File: config.mk
export PLATFORM = asap7
export DESIGN_NAME = camara_flat
export DESIGN_NICKNAME = d
export VERILOG_FILES = /design/src/rtl/camara_if.sv /design/src/rtl/camara.sv /design/src/flat_wrapper.sv
export SDC_FILE = /design/constraint.sdc
export NUM_CORES = 1
export LEC_CHECK = 0
export BUFFER_PORTS_ARGS = -buffer_cell BUFx4_ASAP7_75t_R
export CORE_MARGIN = 1
export CORE_UTILIZATION = 35
export CORNER = BC
export CTS_CLUSTER_SIZE = 20
export DETAILED_ROUTE_END_ITERATION = 6
export PLACE_DENSITY = 0.66
export SLEW_MARGIN = 20
export SYNTH_ARGS = -nofsm -noshare
export SYNTH_HDL_FRONTEND = slang
export SYNTH_SLANG_ARGS = --single-unit
File: constraint.sdc
# times in ps, capacitances in fF
create_clock -name clk -period 320 [get_ports clk]
set_clock_uncertainty 10 [all_clocks]
set_input_delay 48 -clock clk [delete_from_list [all_inputs] [get_ports clk]]
set_output_delay 48 -clock clk [all_outputs]
set_load 2 [all_outputs]
File: src/rtl/camara_if.sv
// camara_if: pin bundle between the camara controller and an OV7670-class camera.
//   Vsync, Href, Pclk, Imagen : driven by the camera (asynchronous to the system clock)
//   Xclk, Reset, PWDN         : driven by the controller
// modport master : the controller side (camara)
// modport slave  : the camera side (camera model / testbench)
`timescale 1ns/1ps
interface camara_if;
  logic       Vsync;
  logic       Href;
  logic       Pclk;
  logic [7:0] Imagen;
  logic       Xclk;
  logic       Reset;
  logic       PWDN;

  modport master (
    input  Vsync, Href, Pclk, Imagen,
    output Xclk, Reset, PWDN
  );

  modport slave (
    output Vsync, Href, Pclk, Imagen,
    input  Xclk, Reset, PWDN
  );
endinterface

File: src/rtl/camara.sv
// camara: control and capture front end for an OV7670-class parallel camera.
// Generates the camera master clock, sequences power-down and reset pins,
// and once running captures 16-bit pixels from the 8-bit pixel bus.
// Ports:
//   clk : system clock, all logic on its rising edge
//   rst : synchronous active-low reset
//   cam : camara_if.master (Vsync/Href/Pclk/Imagen in, Xclk/Reset/PWDN out)
// Internal observables (read hierarchically): state, frame_cnt, line_cnt,
// pixel_cnt, pixel_data, pixel_valid. These registers carry those exact
// names; their next values are the matching *_d signals.
`timescale 1ns/1ps
module camara #(
  parameter int XCLK_DIV      = 4,
  parameter int PWDN_CYCLES   = 16,
  parameter int CAMRST_CYCLES = 16
) (
  input  logic     clk,
  input  logic     rst,
  camara_if.master cam
);

  localparam int XHALF   = XCLK_DIV / 2;
  localparam int XCW     = (XHALF > 1) ? $clog2(XHALF) : 1;
  localparam int SEQ_MAX = (PWDN_CYCLES > CAMRST_CYCLES) ? PWDN_CYCLES : CAMRST_CYCLES;
  localparam int SCW     = $clog2(SEQ_MAX + 1);

  localparam logic [XCW-1:0] XCNT_LAST   = XCW'(XHALF - 1);
  localparam logic [SCW-1:0] PWDN_LAST   = SCW'(PWDN_CYCLES - 1);
  localparam logic [SCW-1:0] CAMRST_LAST = SCW'(CAMRST_CYCLES - 1);

  typedef enum logic [1:0] {
    S_PWDN   = 2'd0,
    S_CAMRST = 2'd1,
    S_RUN    = 2'd2
  } state_e;

  // Clock generation and sequencing
  logic [XCW-1:0] xclk_cnt_q, xclk_cnt_d;
  logic           xclk_q, xclk_d;
  state_e         state, state_d;
  logic [SCW-1:0] seq_cnt_q, seq_cnt_d;
  logic           pwdn_q, pwdn_d;
  logic           cam_rst_q, cam_rst_d;

  // Synchronizers: bit 0/1 form the 2-flop synchronizer, bit 2 is the
  // previous synchronized value used for edge detection.
  logic [2:0]      vsync_sync_q, vsync_sync_d;
  logic [2:0]      href_sync_q, href_sync_d;
  logic [2:0]      pclk_sync_q, pclk_sync_d;
  logic [1:0][7:0] imagen_pipe_q, imagen_pipe_d;

  // Capture registers
  logic [7:0]  frame_cnt, frame_cnt_d;
  logic [8:0]  line_cnt, line_cnt_d;
  logic [9:0]  pixel_cnt, pixel_cnt_d;
  logic [15:0] pixel_data, pixel_data_d;
  logic        pixel_valid, pixel_valid_d;
  logic [7:0]  hi_byte_q, hi_byte_d;
  logic        byte_sel_q, byte_sel_d;

  logic vsync_rise_s;
  logic href_fall_s;
  logic pclk_rise_s;
  logic href_s;
  logic [7:0] imagen_s;

  assign href_s       = href_sync_q[1];
  assign imagen_s     = imagen_pipe_q[1];
  assign vsync_rise_s = vsync_sync_q[1] & ~vsync_sync_q[2];
  assign pclk_rise_s  = pclk_sync_q[1] & ~pclk_sync_q[2];
  assign href_fall_s  = ~href_sync_q[1] & href_sync_q[2];

  assign cam.Xclk  = xclk_q;
  assign cam.Reset = cam_rst_q;
  assign cam.PWDN  = pwdn_q;

  // Xclk divider: toggle every XCLK_DIV/2 cycles for a 50% duty clock.
  always_comb begin
    xclk_cnt_d = xclk_cnt_q + XCW'(1);
    xclk_d     = xclk_q;
    if (xclk_cnt_q == XCNT_LAST) begin
      xclk_cnt_d = '0;
      xclk_d     = ~xclk_q;
    end else begin
      xclk_d     = xclk_q;
    end
  end

  // Power-up sequencer; pin values follow the state being entered so they
  // change on the same edge as the state.
  always_comb begin
    state_d   = state;
    seq_cnt_d = seq_cnt_q + SCW'(1);
    case (state)
      S_PWDN: begin
        if (seq_cnt_q == PWDN_LAST) begin
          state_d   = S_CAMRST;
          seq_cnt_d = '0;
        end else begin
          state_d   = S_PWDN;
        end
      end
      S_CAMRST: begin
        if (seq_cnt_q == CAMRST_LAST) begin
          state_d   = S_RUN;
          seq_cnt_d = '0;
        end else begin
          state_d   = S_CAMRST;
        end
      end
      S_RUN: begin
        state_d   = S_RUN;
        seq_cnt_d = seq_cnt_q;
      end
      default: begin
        state_d   = S_PWDN;
        seq_cnt_d = '0;
      end
    endcase
    pwdn_d    = (state_d == S_PWDN);
    cam_rst_d = (state_d == S_RUN);
  end

  // Input synchronizers; Imagen is delayed by the same two stages as Pclk.
  always_comb begin
    vsync_sync_d  = {vsync_sync_q[1:0], cam.Vsync};
    href_sync_d   = {href_sync_q[1:0], cam.Href};
    pclk_sync_d   = {pclk_sync_q[1:0], cam.Pclk};
    imagen_pipe_d = {imagen_pipe_q[0], cam.Imagen};
  end

  // Capture: frame start beats line end; line end beats pixel bytes.
  always_comb begin
    frame_cnt_d   = frame_cnt;
    line_cnt_d    = line_cnt;
    pixel_cnt_d   = pixel_cnt;
    pixel_data_d  = pixel_data;
    pixel_valid_d = 1'b0;
    hi_byte_d     = hi_byte_q;
    byte_sel_d    = byte_sel_q;
    if (state != S_RUN) begin
      frame_cnt_d  = 8'd0;
      line_cnt_d   = 9'd0;
      pixel_cnt_d  = 10'd0;
      pixel_data_d = 16'd0;
      hi_byte_d    = 8'd0;
      byte_sel_d   = 1'b0;
    end else if (vsync_rise_s) begin
      frame_cnt_d = frame_cnt + 8'd1;
      line_cnt_d  = 9'd0;
      pixel_cnt_d = 10'd0;
      byte_sel_d  = 1'b0;
    end else if (href_fall_s) begin
      // Lines with no complete pixel do not count; an odd byte is dropped.
      if (pixel_cnt != 10'd0) begin
        line_cnt_d = line_cnt + 9'd1;
      end else begin
        line_cnt_d = line_cnt;
      end
      pixel_cnt_d = 10'd0;
      byte_sel_d  = 1'b0;
    end else if (pclk_rise_s && href_s) begin
      if (!byte_sel_q) begin
        hi_byte_d  = imagen_s;
        byte_sel_d = 1'b1;
      end else begin
        pixel_data_d  = {hi_byte_q, imagen_s};
        pixel_valid_d = 1'b1;
        pixel_cnt_d   = pixel_cnt + 10'd1;
        byte_sel_d    = 1'b0;
      end
    end else begin
      byte_sel_d = byte_sel_q;
    end
  end

  // State register for all logic, synchronous active-low reset.
  always_ff @(posedge clk) begin
    if (!rst) begin
      xclk_cnt_q    <= '0;
      xclk_q        <= 1'b0;
      state         <= S_PWDN;
      seq_cnt_q     <= '0;
      pwdn_q        <= 1'b1;
      cam_rst_q     <= 1'b0;
      vsync_sync_q  <= 3'd0;
      href_sync_q   <= 3'd0;
      pclk_sync_q   <= 3'd0;
      imagen_pipe_q <= '0;
      frame_cnt     <= 8'd0;
      line_cnt      <= 9'd0;
      pixel_cnt     <= 10'd0;
      pixel_data    <= 16'd0;
      pixel_valid   <= 1'b0;
      hi_byte_q     <= 8'd0;
      byte_sel_q    <= 1'b0;
    end else begin
      xclk_cnt_q    <= xclk_cnt_d;
      xclk_q        <= xclk_d;
      state         <= state_d;
      seq_cnt_q     <= seq_cnt_d;
      pwdn_q        <= pwdn_d;
      cam_rst_q     <= cam_rst_d;
      vsync_sync_q  <= vsync_sync_d;
      href_sync_q   <= href_sync_d;
      pclk_sync_q   <= pclk_sync_d;
      imagen_pipe_q <= imagen_pipe_d;
      frame_cnt     <= frame_cnt_d;
      line_cnt      <= line_cnt_d;
      pixel_cnt     <= pixel_cnt_d;
      pixel_data    <= pixel_data_d;
      pixel_valid   <= pixel_valid_d;
      hi_byte_q     <= hi_byte_d;
      byte_sel_q    <= byte_sel_d;
    end
  end

endmodule

File: src/flat_wrapper.sv
// flat-port wrapper written by rule: the top's interface ports become plain ports
module camara_flat 
#(
  parameter int XCLK_DIV      = 4,
  parameter int PWDN_CYCLES   = 16,
  parameter int CAMRST_CYCLES = 16
)
  (clk, rst, cam_Vsync, cam_Href, cam_Pclk, cam_Imagen, cam_Xclk, cam_Reset, cam_PWDN);
  camara_if cam_i ();
  input  logic clk;
  input  logic rst;
  input wire logic [$bits(cam_i.Vsync)-1:0] cam_Vsync;
  input wire logic [$bits(cam_i.Href)-1:0] cam_Href;
  input wire logic [$bits(cam_i.Pclk)-1:0] cam_Pclk;
  input wire logic [$bits(cam_i.Imagen)-1:0] cam_Imagen;
  output wire logic [$bits(cam_i.Xclk)-1:0] cam_Xclk;
  output wire logic [$bits(cam_i.Reset)-1:0] cam_Reset;
  output wire logic [$bits(cam_i.PWDN)-1:0] cam_PWDN;
  assign cam_i.Vsync = cam_Vsync;
  assign cam_i.Href = cam_Href;
  assign cam_i.Pclk = cam_Pclk;
  assign cam_i.Imagen = cam_Imagen;
  assign cam_Xclk = cam_i.Xclk;
  assign cam_Reset = cam_i.Reset;
  assign cam_PWDN = cam_i.PWDN;
  camara #(.XCLK_DIV(XCLK_DIV), .PWDN_CYCLES(PWDN_CYCLES), .CAMRST_CYCLES(CAMRST_CYCLES)) u_core (.clk(clk), .rst(rst), .cam(cam_i));
endmodule
---- Word level (Yosys, flattened, before mapping) ----
Index checks and enable logic that the tools add are counted.
storage, ports and cells
  bits of input ports ..................... 13
  bits in registers ....................... 11
  word-level logic and storage cells ...... 23
  output and inout port bits .............. 3
cells by class
  multiplexer cells ....................... 5
  reductions and logical operators ........ 4
  bitwise operators ....................... 2
  equal/unequal tests ..................... 4
  $add $sub $neg .......................... 2
operator list
  cell                                                 number
  case mux 5 bit (2 select lines)                      1
  case mux 2 bit (3 select lines)                      1
  adder 5 x 1 -> 5 bit, second input constant          1
  equality test 5 x 4 -> 1 bit, second input constant  1
  two-way mux 5 bit                                    1
  equality test 2 bit, second input constant           2
  logical NOT 2 bit                                    2
  OR reduction 2 bit                                   2
  equality test 2 x 1 -> 1 bit, second input constant  1
  two-way mux 2 bit                                    1
  inverter 1 bit                                       2
  adder 1 bit, second input constant                   1
  two-way mux 1 bit                                    1

---- Longest topological paths before layout ----
Gate-level depths: netlist (run 1).
  word-level depth ........................ 4
  depth in mapped cells ................... 4
  gate-level depth less buffers ........... 3

---- Worst setup path after synthesis (run 1) ----
Ideal clock, no wire load.
  path type ............................... input -> register
  start ................................... input port rst
  end ..................................... register u_core.state[0]
  required time ........................... 295.0 ps
  slack ................................... 179.5 ps
  library setup time ...................... 15.0 ps
  path buffers ............................ 1
  data arrival time ....................... 115.5 ps
  stages .................................. 4
  path through ............................ BUFx6f > AND2x4 > AND5x1 > AO21x2
RTL lines
  item                    line                text
  start: declaration      flat_wrapper.sv:11  input logic rst;
  end signal: assignment  camara.sv:200       state <= state_d;
  end: declaration        camara.sv:40        state_e state, state_d;

---- Worst setup path in the final report (run 1) ----
  start ................................... register u_core.cam_rst_q (netlist: u_core.cam.Reset)
  end ..................................... output port cam_Reset
RTL lines
  item                      line                text
  start: declaration        camara.sv:43        logic cam_rst_q, cam_rst_d;
  start signal: assignment  camara.sv:203       cam_rst_q <= cam_rst_d;
  end: declaration          flat_wrapper.sv:17  output wire logic [$bits(cam_i.Reset)-1:0] cam_Reset;
No word-level cell between the ends.

==> run_summary.xml, run 1 <==
<?xml version="1.0" encoding="UTF-8"?>
<metrics>
  <group name="status">
    <metric name="status" unit="">complete, no violations</metric>
  </group>
  <group name="global_route">
    <metric name="global_route_wire_length_before_repair" unit="um">169</metric>
    <metric name="globalRoute.totalOverflow" unit="">0</metric>
    <metric name="grt_max_degree" unit="">11</metric>
    <metric name="first_global_vias" unit="">427</metric>
    <metric name="gr-usage-all-layers" unit="%">3.25</metric>
  </group>
  <group name="cts">
    <metric name="ctsHoldBuffers" unit="">0</metric>
    <metric name="htree_num_levels" unit="">1</metric>
    <metric name="clock_tree.root_cell" unit="">BUFx2_ASAP7_75t_R</metric>
    <metric name="cts_max_path_buffers" unit="">2</metric>
    <metric name="cts-resized-gates" unit="">0</metric>
    <metric name="worst_skew_pair.late_latency" unit="ps">28</metric>
    <metric name="cts.reportedPaths.clkPinSlew" unit="ps">13</metric>
    <metric name="tritoncts" unit="">built</metric>
    <metric name="cts_inserted_buffers" unit="">3</metric>
    <metric name="clock_sinks" unit="">10</metric>
    <metric name="cts_setup_buffers" unit="">0</metric>
  </group>
  <group name="drt">
    <metric name="vias_per_cell" unit="">4.93</metric>
    <metric name="drt_first_iter_violations" unit="">0</metric>
    <metric name="route.detailed.drc" unit="">0</metric>
    <metric name="detail_route.wirelength" unit="um">91</metric>
    <metric name="via_count" unit="">444</metric>
    <metric name="detail_route.wl_per_cell" unit="um">1.01</metric>
    <metric name="antenna_violating_nets_left" unit="">0</metric>
    <metric name="length_of_the_first_detailed_routing_pass_in_iterations" unit="">1</metric>
  </group>
  <group name="placement">
    <metric name="port-buffer-count" unit="">4</metric>
    <metric name="postPlaceCellArea" unit="sq um">8.31</metric>
    <metric name="detailedPlacementHpwl" unit="um">68.3</metric>
    <metric name="post-place-ws" unit="ps">154</metric>
    <metric name="final_gp_congestion" unit="">0.457</metric>
    <metric name="number_of_cells_after_detailed_placement" unit="">87</metric>
  </group>
  <group name="floorplan">
    <metric name="start_util" unit="%">37.4</metric>
    <metric name="pin_count" unit="">16</metric>
    <metric name="number_of_rows_in_the_core_area" unit="">16</metric>
    <metric name="dieHeight" unit="um">6.58</metric>
    <metric name="dieArea" unit="sq um">43.3</metric>
    <metric name="fp.dieW" unit="um">6.58</metric>
    <metric name="core_area" unit="sq um">19.6</metric>
  </group>
  <group name="cells_and_area">
    <metric name="post_route_cells_drive_above_1_share" unit="%">43.1</metric>
    <metric name="nNetsFinal" unit="">73</metric>
    <metric name="antenna-diode-count" unit="">0</metric>
    <metric name="layoutNonFillerInstCount" unit="">90</metric>
    <metric name="final_util" unit="%">43.5</metric>
    <metric name="final_design_area_no_fill" unit="sq um">8.53</metric>
    <metric name="areaGrowthSynthToFinish" unit="%">16.3</metric>
  </group>
  <group name="power">
    <metric name="power_per_cell_area" unit="nW/um^2">10700</metric>
    <metric name="total_power" unit="uW">91.4</metric>
    <metric name="irDropWorstVdd" unit="V">0.00180</metric>
    <metric name="reported_leakage_power" unit="nW">5.11</metric>
  </group>
  <group name="sta">
    <metric name="worst-slew-pin-transition" unit="ps">64.1</metric>
    <metric name="fin_worst_hold_slack" unit="ps">31.5</metric>
    <metric name="slew-limit-headroom" unit="%">80.0</metric>
    <metric name="setup_tns" unit="ps">0</metric>
    <metric name="min_period_over_period" unit="%">61.5</metric>
    <metric name="final.min_clock_period" unit="ps">197</metric>
    <metric name="slew_violations" unit="">0</metric>
    <metric name="fmax" unit="GHz">5.08</metric>
    <metric name="report.final.setup_viol" unit="">0</metric>
    <metric name="unrepaired_setup_endpoints_after_global_routing" unit="">no</metric>
    <metric name="finalHoldViolations" unit="">0</metric>
    <metric name="worst_slack" unit="ps">123</metric>
  </group>
  <group name="yosys">
    <metric name="synth.avg_cell_area" unit="sq um">0.136</metric>
    <metric name="seq_area_frac_synth" unit="%">39.8</metric>
    <metric name="yosysUniqueCellTypes" unit="">22</metric>
    <metric name="yosys_warnings" unit="">1</metric>
    <metric name="synth_cells" unit="">54</metric>
    <metric name="postSynthRegisterBits" unit="">10</metric>
    <metric name="mappedNetlistNets" unit="">67</metric>
    <metric name="syn-cell-area" unit="sq um">7.33</metric>
  </group>
  <group name="setup_path">
    <metric name="critical_path.endpoint_type" unit="">output port</metric>
    <metric name="worst_ep_arrival_time" unit="ps">139</metric>
    <metric name="critical_path_class" unit="">reg -&gt; out</metric>
    <metric name="crit_required" unit="ps">262</metric>
    <metric name="worst-path-max-fanout" unit="">10</metric>
    <metric name="worst_setup_path_start_kind" unit="">flop</metric>
  </group>
  <group name="run">
    <metric name="max-cap-violations" unit="">0</metric>
  </group>
  <group name="min_path">
    <metric name="holdCritPathClass" unit="">in -&gt; reg</metric>
  </group>
</metrics>
worst max-delay path: stages, from the launching register on:
cell and delay (ps):
DFFHQNx1_ASAP7_75t_R 62, INVx2_ASAP7_75t_R 21, BUFx4_ASAP7_75t_R 26
Yosys cell counts:
cell type	instances	area share, %
DFFHQNx1_ASAP7_75t_R	10	40
INVx1_ASAP7_75t_R	7	4.2
AND2x2_ASAP7_75t_R	6	7.2
AND3x1_ASAP7_75t_R	6	7.2
AO21x1_ASAP7_75t_R	4	4.8
OA21x2_ASAP7_75t_R	3	4.2
BUFx6f_ASAP7_75t_R	2	4.0
XOR2x2_ASAP7_75t_R	2	4.4
AND2x4_ASAP7_75t_R	1	2.0
AND4x2_ASAP7_75t_R	1	1.6
AND5x1_ASAP7_75t_R	1	1.6
AO21x2_ASAP7_75t_R	1	1.4
AOI211x1_ASAP7_75t_R	1	2.4
BUFx2_ASAP7_75t_R	1	0.99
INVx2_ASAP7_75t_R	1	0.80
NAND3x1_ASAP7_75t_R	1	2.2
NOR2x1_ASAP7_75t_R	1	1.2
NOR2x2_ASAP7_75t_R	1	2.0
NOR3x1_ASAP7_75t_R	1	2.2
OA211x2_ASAP7_75t_R	1	1.6
OA31x2_ASAP7_75t_R	1	3.0
OAI21x1_ASAP7_75t_R	1	1.6
placed cells by master, fill, tap and decap left out, drive strengths merged:
cell type	instances
OA31	1
AND3	6
XOR2	2
AOI211	1
OAI21	1
BUF	7
OA21	3
AND4	1
NAND3	1
NOR3	1
DFFHQN	10
OA211	1
INV	8
AND2	7
AO21	5
NOR2	2
AND5	1
where the power goes:
group / internal, mW / switching (mW)
clock network: 0.0126 / 0.0147
logic: 0.00778 / 0.00403
registers: 0.0497 / 0.00255
cell type report:
class	instances	area [sq um]
clock buffer	3	0.219
timing repair buffer	4	0.408
inverter	8	0.365
fill	113	11.1
tap	32	0.933
multi-input combinational	33	3.69
sequential	10	2.92
cells by family (layout without fill, tap and decap cells):
group	count (synthesis)	count (layout)	share of synthesized area [%]
xor+xnor	2	2	4.37
simple gates	19	19	27.0
buf+inv	11	15	9.94
flops	10	10	39.8
compound gates	12	12	18.9
flip-flops by register name, summed over array words and instances (netlist names):
| register | cells |
|---|---|
| u_core.seq_cnt_q | 5 |
| u_core.cam.Xclk | 1 |
| u_core.state | 1 |
| u_core.xclk_cnt_q | 1 |
| u_core.cam.Reset | 1 |
| u_core.cam.PWDN | 1 |
final timing paths:
path | from | depth (start not counted) | to | slack [ps]
max | u_core.cam.Reset$_SDFF_PN0_ | 2 | cam_Reset | 123
min | rst | 2 | u_core.seq_cnt_q[1]$_SDFFE_PN0N_ | 32
max reg2reg | u_core.cam.Reset$_SDFF_PN0_ | 3 | u_core.seq_cnt_q[3]$_SDFFE_PN0N_ | 177
min reg2reg | u_core.seq_cnt_q[4]$_SDFFE_PN0N_ | 1 | u_core.seq_cnt_q[4]$_SDFFE_PN0N_ | 32
per-layer routing:
metal	global-route usage [%]	vias to the layer above	wire length, um
M1	-	187	-
M2	6.90	236	43
M3	5.24	13	37
M4	1.09	8	3
M5	3.04	0	6
M6	0	0	0
M7	0	-	0
No activity file was read; power rests on OpenSTA's default activity.
==> inputs of run 2 (changes only) <==
--- a/config.mk
+++ b/config.mk
@@ -5,13 +5,14 @@
 export SDC_FILE = /design/constraint.sdc
 export NUM_CORES = 1
 export LEC_CHECK = 0
+export ABC_AREA = 1
 export BUFFER_PORTS_ARGS = -buffer_cell BUFx4_ASAP7_75t_R
 export CORE_MARGIN = 1
 export CORE_UTILIZATION = 35
 export CORNER = BC
 export CTS_CLUSTER_SIZE = 20
 export DETAILED_ROUTE_END_ITERATION = 6
-export PLACE_DENSITY = 0.66
+export PLACE_DENSITY = 0.67
 export SLEW_MARGIN = 20
 export SYNTH_ARGS = -nofsm -noshare
 export SYNTH_HDL_FRONTEND = slang
==> constraint.sdc (replaced) <==
# times in ps, capacitances in fF
create_clock -name clk -period 195 [get_ports clk]
set_clock_uncertainty 10 [all_clocks]
set_input_delay 29.25 -clock clk [delete_from_list [all_inputs] [get_ports clk]]
set_output_delay 29.25 -clock clk [all_outputs]
set_load 2 [all_outputs]
==> run_summary.xml, run 2 <==
<?xml version="1.0" encoding="UTF-8"?>
<metrics>
  <group name="sta">
    <metric name="unrepaired_setup_endpoints_after_global_routing" unit="">no</metric>
    <metric name="slew-limit-headroom" unit="%">78.6</metric>
    <metric name="min_period_over_period" unit="%">84.6</metric>
    <metric name="fmax" unit="GHz">6.06</metric>
    <metric name="setup_tns" unit="ps">0</metric>
    <metric name="slew_violations" unit="">0</metric>
    <metric name="report.final.setup_viol" unit="">0</metric>
    <metric name="worst-slew-pin-transition" unit="ps">68.4</metric>
    <metric name="finalHoldViolations" unit="">0</metric>
    <metric name="final.min_clock_period" unit="ps">165</metric>
    <metric name="fin_worst_hold_slack" unit="ps">5.24</metric>
  </group>
  <group name="cts">
    <metric name="tritoncts" unit="">built</metric>
    <metric name="cts_max_path_buffers" unit="">2</metric>
    <metric name="htree_num_levels" unit="">1</metric>
    <metric name="clock_tree.root_cell" unit="">BUFx2_ASAP7_75t_R</metric>
    <metric name="ctsHoldBuffers" unit="">0</metric>
    <metric name="cts_setup_buffers" unit="">0</metric>
    <metric name="cts-resized-gates" unit="">0</metric>
    <metric name="cts.reportedPaths.clkPinSlew" unit="ps">13</metric>
    <metric name="cts_inserted_buffers" unit="">3</metric>
    <metric name="worst_skew_pair.late_latency" unit="ps">29</metric>
    <metric name="clock_sinks" unit="">10</metric>
  </group>
  <group name="setup_path">
    <metric name="critical_path.endpoint_type" unit="">output port</metric>
    <metric name="worst_setup_path_start_kind" unit="">flop</metric>
    <metric name="crit_required" unit="ps">156</metric>
    <metric name="worst-path-max-fanout" unit="">6</metric>
    <metric name="worst_ep_arrival_time" unit="ps">126</metric>
    <metric name="critical_path_class" unit="">reg -&gt; out</metric>
  </group>
  <group name="drt">
    <metric name="detail_route.wirelength" unit="um">85</metric>
    <metric name="route.detailed.drc" unit="">0</metric>
    <metric name="length_of_the_first_detailed_routing_pass_in_iterations" unit="">1</metric>
    <metric name="drt_first_iter_violations" unit="">0</metric>
    <metric name="via_count" unit="">419</metric>
    <metric name="antenna_violating_nets_left" unit="">0</metric>
    <metric name="detail_route.wl_per_cell" unit="um">0.934</metric>
    <metric name="vias_per_cell" unit="">4.60</metric>
  </group>
  <group name="yosys">
    <metric name="yosys_warnings" unit="">1</metric>
    <metric name="synthSimpleGateAreaFrac" unit="%">27.5</metric>
    <metric name="synth_top_cells_by_count" unit="">DFFHQNx1_ASAP7_75t_R, INVx1_ASAP7_75t_R, OA21x2_ASAP7_75t_R</metric>
    <metric name="async_reset_ff_share" unit="%">0</metric>
    <metric name="xor_xnor_fraction_of_synth_area" unit="%">0</metric>
    <metric name="postSynth.topFlopCell" unit="">DFFHQNx1_ASAP7_75t_R</metric>
    <metric name="syn-cell-area" unit="sq um">7.00</metric>
    <metric name="synth.top_cell.area_share" unit="%">41.7</metric>
    <metric name="synth_compound_gate_area_share" unit="%">19.4</metric>
    <metric name="largest_area_contributor_in_the_synthesized_netlist" unit="">DFFHQNx1_ASAP7_75t_R</metric>
    <metric name="postSynthRegisterBits" unit="">10</metric>
    <metric name="synth.avg_cell_area" unit="sq um">0.130</metric>
    <metric name="seq_area_frac_synth" unit="%">41.7</metric>
    <metric name="yosysUniqueCellTypes" unit="">18</metric>
    <metric name="synth_cells" unit="">54</metric>
    <metric name="adder_cell_area_share_of_the_yosys_netlist" unit="%">0</metric>
    <metric name="mappedNetlistNets" unit="">67</metric>
    <metric name="combinational_family_with_the_most_area_after_synthesis" unit="">simple AND/OR/NAND/NOR gates</metric>
    <metric name="synth.area.top_cells" unit="">DFFHQNx1_ASAP7_75t_R, OA21x2_ASAP7_75t_R, OAI21x1_ASAP7_75t_R</metric>
  </group>
  <group name="cells_and_area">
    <metric name="regMostFlops" unit="">u_core.seq_cnt_q</metric>
    <metric name="post_route_cells_drive_above_1_share" unit="%">37.3</metric>
    <metric name="areaGrowthSynthToFinish" unit="%">19.2</metric>
    <metric name="flip_flop_count_of_the_largest_register_after_layout" unit="">5</metric>
    <metric name="most-common-layout-cells" unit="">INVx1_ASAP7_75t_R, DFFHQNx1_ASAP7_75t_R, OA21x2_ASAP7_75t_R</metric>
    <metric name="antenna-diode-count" unit="">0</metric>
    <metric name="nNetsFinal" unit="">74</metric>
  </group>
  <group name="global_route">
    <metric name="gr-usage-all-layers" unit="%">3.13</metric>
    <metric name="globalRoute.totalOverflow" unit="">0</metric>
    <metric name="grt_max_degree" unit="">10</metric>
    <metric name="global_route_wire_length_before_repair" unit="um">152</metric>
    <metric name="first_global_vias" unit="">384</metric>
  </group>
  <group name="power">
    <metric name="swShare" unit="%">24.5</metric>
    <metric name="comb_power_share" unit="%">9.2</metric>
    <metric name="reported_leakage_power" unit="nW">4.81</metric>
    <metric name="internal-power" unit="uW">108</metric>
    <metric name="power_per_cell_area" unit="nW/um^2">17200</metric>
    <metric name="power.share.clock" unit="%">32.2</metric>
    <metric name="switchingPower" unit="uW">35.1</metric>
    <metric name="seq_power_share" unit="%">58.5</metric>
    <metric name="irDropWorstVdd" unit="V">0.00357</metric>
  </group>
  <group name="floorplan">
    <metric name="dieArea" unit="sq um">41.9</metric>
    <metric name="start_util" unit="%">36.6</metric>
    <metric name="number_of_rows_in_the_core_area" unit="">16</metric>
    <metric name="core_area" unit="sq um">19.1</metric>
    <metric name="pin_count" unit="">16</metric>
    <metric name="fp.dieW" unit="um">6.47</metric>
    <metric name="dieHeight" unit="um">6.47</metric>
  </group>
  <group name="placement">
    <metric name="port-buffer-count" unit="">4</metric>
    <metric name="final_gp_congestion" unit="">0.488</metric>
    <metric name="detailedPlacementHpwl" unit="um">65.7</metric>
  </group>
  <group name="status">
    <metric name="status" unit="">complete, no violations</metric>
  </group>
  <group name="min_path">
    <metric name="holdCritPathClass" unit="">in -&gt; reg</metric>
  </group>
  <group name="run">
    <metric name="max-cap-violations" unit="">0</metric>
  </group>
</metrics>
[run 2: cell types whose count changed after synthesis, sizes merged, moves of 2 or more]
| cell | delta |
|---|---|
| AND2 | -3 |
| AND3 | -5 |
| AO21 | -2 |
| INV | +3 |
| NAND2 | +3 |
| NOR2 | +5 |
| OA21 | +2 |
| OAI21 | +3 |
| XOR2 | -2 |
[run 2: worst max-delay path, cell delays in order, from the launching register on]
cell                  delay [ps]
DFFHQNx1_ASAP7_75t_R          65
INVx8_ASAP7_75t_R             10
BUFx4_ASAP7_75t_R             21
[run 2: final cells by class]
type                    count  area, sq um
clock buffers               3        0.219
fillers                   103         10.8
inverters                  11        0.583
multi-input cells          31         3.28
flip-flops and latches     10         2.92
well taps                  32        0.933
repair buffers              4        0.408
[run 2: layer usage]
layer | vias to the layer above | share of wire (%) | routed length [um] | track usage [%]
M7 | - | 0 | 0 | 0
M2 | 222 | 44 | 37 | 6.29
M4 | 7 | 4.7 | 4 | 1.70
M3 | 12 | 42 | 36 | 4.75
M6 | 0 | 0 | 0 | 0
M1 | 178 | - | - | -
M5 | 0 | 7.1 | 6 | 3.07
[run 2: cells by family after synthesis]
| group | count (synthesis) |
|---|---|
| flops | 10 |
| buf+inv | 13 |
| compound gates | 13 |
| simple gates | 18 |
[run 2: metrics by stage]
step	std cells	power [mW]	setup WS, ps	cell area [sq um]	utilization [%]
detailed placement	88	0.0998	40.2	8.12	42.5
global route	91	0.148	24.9	8.34	43.6
global placement	88	0.0997	39.7	8.12	42.5
finish	91	0.144	29.9	8.34	43.6
floorplan	54	0.0974	56.9	7.00	-
CTS	91	0.144	28.9	8.34	43.6
[run 2: power groups by stage]
stage	sequential (mW)	combinational, mW	clock [mW]
after detailed placement	0.0865	0.0133	0
after CTS	0.0840	0.0134	0.0471
after global routing	0.0841	0.0138	0.0503
after global placement	0.0864	0.0133	0
after floorplan	0.0861	0.0113	0
final	0.0840	0.0133	0.0463
[run 2: path summary, 6_finish.rpt]
| check | from | to | slack, ps | depth (start not counted) |
|---|---|---|---|---|
| min reg2reg | u_core.seq_cnt_q[4]$_SDFFE_PN0N_ | u_core.seq_cnt_q[4]$_SDFFE_PN0N_ | 34 | 1 |
| min | rst | u_core.cam.PWDN$_SDFF_PN1_ | 5 | 2 |
| max | u_core.cam.Reset$_SDFF_PN0_ | cam_Reset | 30 | 2 |
| max reg2reg | u_core.cam.Reset$_SDFF_PN0_ | u_core.seq_cnt_q[3]$_SDFFE_PN0N_ | 47 | 4 |
==> inputs of run 3 (changes only) <==
==> constraint.sdc (replaced) <==
# times in ps, capacitances in fF
create_clock -name clk -period 170 [get_ports clk]
set_clock_uncertainty 10 [all_clocks]
set_input_delay 25.5 -clock clk [delete_from_list [all_inputs] [get_ports clk]]
set_output_delay 25.5 -clock clk [all_outputs]
set_load 2 [all_outputs]
==> run_summary.xml, run 3 (synthesized netlist as in run 2, its figures left out) <==
<?xml version="1.0" encoding="UTF-8"?>
<metrics>
  <group name="sta">
    <metric name="final.min_clock_period" unit="ps">153</metric>
    <metric name="finalHoldViolations" unit="">0</metric>
    <metric name="slew_violations" unit="">0</metric>
    <metric name="slew-limit-headroom" unit="%">84.0</metric>
    <metric name="fmax" unit="GHz">6.54</metric>
    <metric name="report.final.setup_viol" unit="">0</metric>
    <metric name="setup_tns" unit="ps">0</metric>
    <metric name="worst_slack" unit="ps">17.1</metric>
    <metric name="worst-slew-pin-transition" unit="ps">51.1</metric>
    <metric name="min_period_over_period" unit="%">89.9</metric>
    <metric name="unrepaired_setup_endpoints_after_global_routing" unit="">no</metric>
  </group>
  <group name="global_route">
    <metric name="global_route_wire_length_before_repair" unit="um">153</metric>
    <metric name="gr-usage-all-layers" unit="%">3.04</metric>
    <metric name="first_global_vias" unit="">379</metric>
    <metric name="globalRoute.totalOverflow" unit="">0</metric>
    <metric name="grt_max_degree" unit="">10</metric>
  </group>
  <group name="cts">
    <metric name="cts_setup_buffers" unit="">0</metric>
    <metric name="cts_inserted_buffers" unit="">3</metric>
    <metric name="clock_sinks" unit="">10</metric>
    <metric name="clock_tree.root_cell" unit="">BUFx2_ASAP7_75t_R</metric>
    <metric name="htree_num_levels" unit="">1</metric>
    <metric name="tritoncts" unit="">built</metric>
    <metric name="cts.reportedPaths.clkPinSlew" unit="ps">15</metric>
    <metric name="worst_skew_pair.late_latency" unit="ps">29</metric>
    <metric name="cts_max_path_buffers" unit="">2</metric>
  </group>
  <group name="setup_path">
    <metric name="reg2reg_depth" unit="">5</metric>
    <metric name="worst-path-max-fanout" unit="">5</metric>
    <metric name="worst_ep_arrival_time" unit="ps">117</metric>
    <metric name="regToRegSetupSlack" unit="ps">30</metric>
    <metric name="critical_path.endpoint_type" unit="">output port</metric>
    <metric name="worst_setup_path_start_kind" unit="">flop</metric>
    <metric name="critical_path_class" unit="">reg -&gt; out</metric>
    <metric name="crit_required" unit="ps">135</metric>
    <metric name="reg2reg_to" unit="">u_core.seq_cnt_q[3]$_SDFFE_PN0N_</metric>
    <metric name="regToRegStartpoint" unit="">u_core.seq_cnt_q[0]$_SDFFE_PN0N_</metric>
  </group>
  <group name="drt">
    <metric name="drt_first_iter_violations" unit="">12</metric>
    <metric name="length_of_the_first_detailed_routing_pass_in_iterations" unit="">2</metric>
    <metric name="detailroute.wirelength.m3" unit="um">36</metric>
    <metric name="wirelength_m2" unit="um">38</metric>
    <metric name="m4_length" unit="um">6</metric>
    <metric name="antenna_violating_nets_left" unit="">0</metric>
    <metric name="detail_route.wl_per_cell" unit="um">0.904</metric>
    <metric name="detail_route.wirelength" unit="um">85</metric>
    <metric name="via_count" unit="">416</metric>
    <metric name="vias_per_cell" unit="">4.43</metric>
    <metric name="route.detailed.drc" unit="">0</metric>
  </group>
  <group name="min_path">
    <metric name="hold-path-cell-count" unit="">3</metric>
    <metric name="holdCritPathClass" unit="">in -&gt; reg</metric>
    <metric name="holdCritStartpoint" unit="">rst</metric>
    <metric name="hold-path-endpoint" unit="">u_core.cam.PWDN$_SDFF_PN1_</metric>
  </group>
  <group name="run">
    <metric name="max-cap-violations" unit="">0</metric>
  </group>
  <group name="power">
    <metric name="irDropWorstVdd" unit="V">0.00365</metric>
    <metric name="power_per_cell_area" unit="nW/um^2">21100</metric>
    <metric name="reported_leakage_power" unit="nW">5.09</metric>
  </group>
  <group name="floorplan">
    <metric name="dieArea" unit="sq um">41.9</metric>
    <metric name="fp.dieW" unit="um">6.47</metric>
    <metric name="core_area" unit="sq um">19.1</metric>
    <metric name="start_util" unit="%">36.6</metric>
    <metric name="pin_count" unit="">16</metric>
    <metric name="number_of_rows_in_the_core_area" unit="">16</metric>
    <metric name="dieHeight" unit="um">6.47</metric>
  </group>
  <group name="placement">
    <metric name="number_of_cells_after_detailed_placement" unit="">89</metric>
    <metric name="post-place-ws" unit="ps">25.5</metric>
    <metric name="detailedPlacementHpwl" unit="um">68.3</metric>
    <metric name="port-buffer-count" unit="">4</metric>
    <metric name="final_gp_congestion" unit="">0.489</metric>
  </group>
  <group name="cells_and_area">
    <metric name="post_route_cells_drive_above_1_share" unit="%">40.3</metric>
    <metric name="final_util" unit="%">45.0</metric>
    <metric name="most-common-layout-cells" unit="">INVx1_ASAP7_75t_R, DFFHQNx1_ASAP7_75t_R, OA21x2_ASAP7_75t_R</metric>
    <metric name="flip_flop_count_of_the_largest_register_after_layout" unit="">5</metric>
    <metric name="areaGrowthSynthToFinish" unit="%">23.1</metric>
    <metric name="layoutNonFillerInstCount" unit="">94</metric>
    <metric name="regMostFlops" unit="">u_core.seq_cnt_q</metric>
    <metric name="antenna-diode-count" unit="">0</metric>
    <metric name="nNetsFinal" unit="">76</metric>
  </group>
  <group name="status">
    <metric name="status" unit="">complete, no violations</metric>
  </group>
</metrics>
## run 3: cell types whose count changed in the layout (fill, tap and decap cells not counted), sizes merged
cell and delta:
BUF +3
## run 3: metal layers
| metal | track usage, % | vias to the layer above | part of all wire [%] |
|---|---|---|---|
| M7 | 0 | - | 0 |
| M6 | 0 | 0 | 0 |
| M5 | 1.84 | 0 | 3.5 |
| M4 | 2.30 | 6 | 7.1 |
| M3 | 4.75 | 13 | 42 |
| M2 | 6.40 | 214 | 45 |
| M1 | - | 183 | - |
## run 3: critical path, cell delays in order (launching register included)
cell	delay [ps]
DFFHQNx1_ASAP7_75t_R	57
INVx8_ASAP7_75t_R	11
BUFx4_ASAP7_75t_R	20
## run 3: timing repair
action                    4_1_cts  5_1_grt
gates resized for setup         0        0
hold endpoints to repair        1        0
hold buffers                    1        0
## run 3: worst max-delay path by stage
| stage | start | to | slack, ps | cells past startpoint |
|---|---|---|---|---|
| after floorplan | u_core.seq_cnt_q[0]$_SDFFE_PN0N_ | u_core.seq_cnt_q[4]$_SDFFE_PN0N_ | 32 | 5 |
| after global placement | u_core.seq_cnt_q[0]$_SDFFE_PN0N_ | u_core.seq_cnt_q[4]$_SDFFE_PN0N_ | 26 | 5 |
| after detailed placement | u_core.seq_cnt_q[0]$_SDFFE_PN0N_ | u_core.seq_cnt_q[4]$_SDFFE_PN0N_ | 25 | 5 |
| after CTS | u_core.cam.Reset$_SDFF_PN0_ | cam_Reset | 16 | 2 |
| after global routing | u_core.cam.Reset$_SDFF_PN0_ | cam_Reset | 12 | 2 |
| final | u_core.cam.Reset$_SDFF_PN0_ | cam_Reset | 17 | 2 |
## run 3: final cells by class
class / instances / area, sq um
fillers: 103 / 10.5
multi-input cells: 31 / 3.28
well taps: 32 / 0.933
flip-flops and latches: 10 / 2.92
repair buffers: 6 / 0.569
clock buffers: 4 / 0.335
inverters: 11 / 0.583
## run 3: power by group
group | switching [mW] | internal [mW]
clock | 0.0323 | 0.0378
sequential | 0.00404 | 0.0922
combinational | 0.00722 | 0.00860
total | 0.0436 | 0.139
## run 3: metrics by stage
step / cell area [sq um] / total power [mW] / hold slack, ps
2_1_floorplan: 7.00 / 0.112 / 30.6
3_3_place_gp: 8.21 / 0.114 / 33.1
3_5_place_dp: 8.21 / 0.115 / 33.3
4_1_cts: 8.62 / 0.183 / 11.2
5_1_grt: 8.62 / 0.187 / 10.3
6_report: 8.62 / 0.182 / 11.9
